[src/rtl/code_onehot_decoder.sv]
// Buffered 2-to-4 decoder: queues encoded {v, y} codes in a show-ahead FIFO and emits one-hot vectors.
// Optional build macro ONEHOT_DEC_DROP_INVALID_EN: accept but discard codes with v=0.
module code_onehot_decoder #(
  parameter int DEPTH = 4
) (
  input  logic                       clk,
  input  logic                       rst_n,
  input  logic                       in_valid,
  output logic                       in_ready,
  input  logic [1:0]                 in_y,
  input  logic                       in_v,
  output logic                       out_valid,
  input  logic                       out_ready,
  output logic [3:0]                 out_d,
  output logic [$clog2(DEPTH):0]     count
);

  localparam int AW = $clog2(DEPTH);
  localparam int CW = AW + 1;
  localparam logic [CW-1:0] FULL_CNT = CW'(DEPTH);

  // Handshakes: a beat transfers on a rising edge where valid && ready are both high.
  // valid must not depend on ready; in_ready and out_valid come from registered count
  // only, so neither side sees a combinational path through this block.

  logic [2:0]    mem [DEPTH];
  logic [AW-1:0] wr_ptr;
  logic [AW-1:0] rd_ptr;
  logic          full;
  logic          empty;
  logic          push;
  logic          write;
  logic          pop;
  logic [2:0]    head;

  assign full      = (count == FULL_CNT);
  assign empty     = (count == '0);
  assign in_ready  = !full;
  assign out_valid = !empty;

  assign push = in_valid && in_ready;
  assign pop  = out_valid && out_ready;

`ifdef ONEHOT_DEC_DROP_INVALID_EN
  // Codes with v=0 complete the handshake but never occupy an entry.
  assign write = push && in_v;
`else
  assign write = push;
`endif

  always_ff @(posedge clk or negedge rst_n) begin
    if (!rst_n) begin
      wr_ptr <= '0;
      rd_ptr <= '0;
      count  <= '0;
    end else begin
      if (write) wr_ptr <= wr_ptr + AW'(1);
      if (pop)   rd_ptr <= rd_ptr + AW'(1);
      if (write && !pop)      count <= count + CW'(1);
      else if (!write && pop) count <= count - CW'(1);
    end
  end

  // Storage is not reset; entries are only read while counted as occupied.
  always_ff @(posedge clk) begin
    if (write) mem[wr_ptr] <= {in_v, in_y};
  end

  assign head = mem[rd_ptr];

  always_comb begin
    out_d = 4'b0000;
    if (!empty && head[2]) begin
      case (head[1:0])
        2'b00:   out_d = 4'b1000;
        2'b01:   out_d = 4'b0100;
        2'b10:   out_d = 4'b0010;
        default: out_d = 4'b0001;
      endcase
    end
  end

endmodule

[config.mk]
export PLATFORM = ihp-sg13g2
export DESIGN_NAME = code_onehot_decoder
export DESIGN_NICKNAME = d
export VERILOG_FILES = /design/src/rtl/code_onehot_decoder.sv
export SDC_FILE = /design/constraint.sdc
export NUM_CORES = 1
export LEC_CHECK = 0
export ABC_AREA = 1
export BUFFER_PORTS_ARGS = -buffer_cell sg13g2_buf_2
export CAP_MARGIN = 5
export CORE_AREA = 18 18 81 84
export CTS_CLUSTER_DIAMETER = 100
export DETAILED_ROUTE_END_ITERATION = 6
export DIE_AREA = 0 0 99 102
export GPL_TIMING_DRIVEN = 1
export MAX_ROUTING_LAYER = Metal4
export PLACE_DENSITY_LB_ADDON = 0.3
export SYNTH_ARGS = -nofsm -noshare
export SYNTH_HDL_FRONTEND = slang
export SYNTH_SLANG_ARGS = --single-unit
[constraint.sdc]
create_clock -name clk -period 1.66 [get_ports clk]
set_input_delay 0.498 -clock clk [delete_from_list [all_inputs] [get_ports clk]]
set_output_delay 0.498 -clock clk [all_outputs]
set_load 0.05 [all_outputs]
# Word-level counts from Yosys, hierarchy flattened
# Memories as Yosys holds them, arrays and structs flattened.
# Cells that the tools add are included.
dict set report word_totals {
  register_bits 7
  ramBits 12
  in_bits 7
  output_inout_bits 9
  elab_cells 29
  memories 1
}
dict set report classes {
  add_sub_neg 4
  eq_ne 3
  muxes 6
  n_reduce_logical 12
}
# memory depth width rd rd_clocked_by_memory_dff write_ports line
set mem_list {}
lappend mem_list {mem 4 3 1 0 1 26} ;# logic [2:0] mem [DEPTH];
# op count
set ops {}
lappend ops {{4-bit case mux with 3 select lines} 1}
lappend ops {{3-bit 2-to-1 mux} 2}
lappend ops {{1-bit logical AND} 5}
lappend ops {{2-bit by 1-bit adder with 2-bit output (second input constant)} 2}
lappend ops {{1-bit zero test} 4}
lappend ops {{4-bit 2-to-1 mux} 1}
lappend ops {{3-bit by 1-bit adder with 3-bit output (second input constant)} 1}
lappend ops {{3-bit equality test (second input constant)} 1}
lappend ops {{3-bit zero test} 1}
lappend ops {{3-bit by 1-bit subtractor with 3-bit output (second input constant)} 1}
lappend ops {{2-bit by 1-bit equality test with 1-bit output (second input constant)} 1}
lappend ops {{2-bit equality test (second input constant)} 1}
lappend ops {{2-bit zero test} 1}
lappend ops {{1-bit 2-to-1 mux} 2}
lappend ops {{2-bit nonzero test} 1}

# Longest topological paths before layout
dict set report logic_depth {
  ltp_word 7
  ltp_mapped 7
  depth_no_buf 7
}

# Worst setup path after synthesis
# Ideal clock, no wire load.
dict set report synth_timing {
  kind {reg2out}
  startpoint {register count[0]}
  endpoint {output out_d[0]}
  t_arrival_ns 1.262
  required_time_ns 1.162
  setup_slack_ns -0.100
  path_stages_with_launch 5
  n_path_buf 0
  path_cell_list {dfrbpq_1 > nor2_2 > nand2_2 > nand2_1 > nor3_1}
}
dict set report synth_via {
  elab_chain_cells 4
}
# element line
set synth_lines {}
lappend synth_lines {{start: declaration} 15} ;# output logic [$clog2(DEPTH):0] count
lappend synth_lines {{start signal: assignment} 59} ;# if (write && !pop) count <= count + CW'(1);
lappend synth_lines {{start signal: assignment} 60} ;# else if (!write && pop) count <= count - CW'(1);
lappend synth_lines {{3-bit zero test} 37} ;# assign empty = (count == '0);
lappend synth_lines {{1-bit zero test} -}
lappend synth_lines {{via out_valid} 12} ;# output logic out_valid,
lappend synth_lines {{1-bit logical AND} 73} ;# if (!empty && head[2]) begin
lappend synth_lines {{4-bit 2-to-1 mux} 73}
lappend synth_lines {{end: declaration} 14} ;# output logic [3:0] out_d,
# The timed path passes the listed nets, and every way through them passes these cells.

# Final worst setup path
dict set report layout_timing {
  startpoint {register rd_ptr[0]}
  endpoint {output out_d[3]}
}
dict set report layout_via {
  elab_chain_cells 4
  word_cells_on_any_way 7
  cone_classes {eq/ne: 2; mux: 2; reduce/logical: 2; memory: 1}
}
# element line
set layout_lines {}
lappend layout_lines {{start: declaration} 28} ;# logic [AW-1:0] rd_ptr;
lappend layout_lines {{start signal: assignment} 58} ;# if (pop) rd_ptr <= rd_ptr + AW'(1);
lappend layout_lines {{memory read 4 x 3 bit (*)} -}
lappend layout_lines {{2-bit equality test, or another cell as far along} 74} ;# case (head[1:0])
lappend layout_lines {{4-bit case mux with 3 select lines} 74}
lappend layout_lines {{4-bit 2-to-1 mux (*)} 73}
# Mark *: on every way between the ends. The rest lies on a longest branch, timed or not.

==> metrics.md <==
| Metric | Value |
|---|---|
| Final WS setup | ~110 ps |
| Number of well taps | 0 |
| Initial antenna violation count | 0 |
| First-pass GRT wire length | ~5400 microns |
| # rows | 17 |
| Metal3 routed WL | between 1000 and 1500 microns |
| Pre-CTS setup slack | between 200 and 300 ps |
| Ports | 16 |
| Min cycle time layout | between 1500 and 2000 ps |
| Routed wire length | approximately 3200 microns |
| Max Cap Violations | 0 |
| Most used standard cell by instance count after synthesis | nand2_1 |
| Drt first pass iters | 4 |
| WL Metal4 | 55 microns |
| Wl on Metal2 | ~1900 microns |
| Fmax | between 600 and 700 MHz |
| Clk pwr share | under 10% |
| GRT Total Usage | under 10% |
| Residual DRC | 0 |
| Startpoint Class | flop |
| Part of the cycle the worst path needs | between 90 and 100% |
| WHS | ~300 ps |
| Max_slew headroom | approximately 90% |
| Clock latency on the worst-skew pair | between 150 and 200 ps |
| Post-Route Setup TNS | 0 ps |
| Critical path class | flop to output port |
| Hold Vio Cnt, Final | 0 |
| Net Sw Frac | between 30% and 40% |
| ANT cells | 0 |
| Leak Pwr | around 120 nW |
| # fillers | 240 |
| Slew Limit Fails | 0 |
| Post-Syn Area | about 1900 sq um |
| Seq/Total Area, Yosys | ~49% |
| Area Growth Syn to Fin | 15.91% |
| Htree depth | 2 |
| Syn avg cell area | 13.73 sq um |
| Die ar. | ~10000 sq um |
| Starting Density | a little under half |
| Die X | ~99 microns |
| Yosys reg bits | 19 |
| Clock transition at the registers of the reported paths | approximately 60 ps |
| Routed vias/inst | approximately 5.2 |
| Total clock sinks | 19 |
| CTS tree | done |
| Final Setup Violations | 0 |
| Top FF cell, synth | dfrbpq_1 |
| Max-fanout violation count | 0 |
| Max FO, Critical Path | 6 |
| Share of cells above drive strength 1 | about 20% |
| Iter 0 DRT Violations | 59 |
| Number of distinct library cells after synthesis | 16 |
| Largest net degree at the start of global routing | 9 |
| Detail Placement HPWL | roughly 2600 microns |
| Die Y | between 100 and 150 microns |
| Worst Path Required | 1160 ps |
| Routed Antenna Nets | 0 |
| Worst min path class | flop to flop |
| # nets final | around 180 |
| Crit. End Element | output port |
| Status | complete, no violations |
| Peak VDD IR | just over 5 mV |
| Post-DR wirelength/cell | 18.95 microns |
| Least-Margin Pin Slew | between 150 and 200 ps |
| Gpl congestion | about 0.53 |
| Final core occ | a little over half |
| Synth top area share | about half |
| Fin Clk Skew | roughly 11 ps |
| Port-buffer cells | 15 |
| Comb power frac | roughly two fifths |
| Mapped Cells | between 100 and 150 |
| Vias after detailed routing | 890 |
| Seq pwr share | 52.3% |
| Worst Path Arrival | ~1100 ps |
| Switch Pwr | between 700 and 800 uW |
| Clock Path Buffers | 2 |
| Core Footprint | roughly 4000 sq um |
| Most area-hungry cell type in the Yosys netlist | dfrbpq_1 |
| GRT overflow | 0 |
| Top cells by count, synth | 62 x nand2_1, 19 x dfrbpq_1, 14 x inv_1, 14 x nand3_1, 8 x nor3_1 |
| Pwr dens | 907.4 nW/um^2 |
| Cts bufs inserted | 5 |
| Number of global-route vias before repair | between 800 and 900 |
| Internal power | 1.249 mW |
| Root buf cell | buf_2 |
| Synth warnings | 1 |
| Synth area leaders | dfrbpq_1 49%, nand2_1 24%, nand3_1 6.8%, inv_1 4.1%, nor3_1 3.9% |
==> per-layer routing <==
layer	up-vias	part of all wire [%]	global-route usage, %
Metal1	493	-	-
Metal5	-	0	-
Metal4	0	1.7	0
Metal3	15	39	7.061
Metal2	382	59	13.45
==> power groups by stage <==
stage / combinational [mW] / clock (mW) / sequential (mW)
after floorplan: 0.541 / 0 / 1.05
after global placement: 0.697 / 0 / 1.04
after detailed placement: 0.725 / 0 / 1.05
after CTS: 0.730 / 0.168 / 1.03
after global routing: 0.878 / 0.188 / 1.06
final: 0.784 / 0.160 / 1.03
==> logic make-up after synthesis <==
kind of cell	synth area share, %
DFF	49.47
xor gates and xnor gates	2.314
buffers and inverters	5.689
AOI/OAI and AO/OA	1.736
other	0.3857
and+or+nand+nor	40.41
==> per-stage QoR <==
stage	power (mW)	std cells	area, sq um
floorplan	1.592	148	1961
global placement	1.734	162	2074
detailed placement	1.772	162	2074
CTS	1.932	168	2125
global route	2.123	170	2181
finish	1.979	170	2181
==> repair_timing <==
action	4_1_cts	5_1_grt
endpoints found under the setup margin	0	4
gates resized for setup	0	9
hold buffers	0	0
setup buffers	0	2
==> sequential cells by signal, indices dropped and copies added (netlist names) <==
| signal | count |
|---|---|
| count | 3 |
| mem | 12 |
| rd_ptr | 2 |
| wr_ptr | 2 |
==> final timing paths <==
path	startpoint	end	slack [ps]	cells past startpoint
worst max-delay path	rd_ptr[0]	out_d[3]	110	7
min in group asynchronous	rst_n	rd_ptr[0]	550	1
worst max register to register	count[0]	mem[2][0]	700	5
max in group asynchronous	rst_n	count[0]	1090	1
worst min-delay path	mem[3][2]	mem[3][2]	300	2
worst min register to register	mem[3][2]	mem[3][2]	300	2
==> final cells by class <==
class,count,area [sq um],area share [%]
sequential,19,932.6,42.76
inverter,15,85.28,3.910
clock inverter,1,5.443,0.2496
tie,12,87.09,3.993
clock buffer,5,45.36,2.080
timing repair buffer,17,166.9,7.654
multi-input combinational,101,858.2,39.35
==> layout by cell type, fill, tap and decap left out, drive strengths merged <==
cell type,n
tiehi,12
nand4,1
nor3,8
buf,22
xnor2,3
nor2,3
nand3,14
a21oi,3
dfrbpq,19
nand2b,1
nand2,68
inv,16
==> critical path: stages (launching register included) <==
cell and delay (ps):
dfrbpq_2 220, buf_1 80, nand2_1 40, nand3_1 80, nand2_1 80, inv_1 70
nor3_1 130, buf_4 160
(Power assumes the default switching activity.)
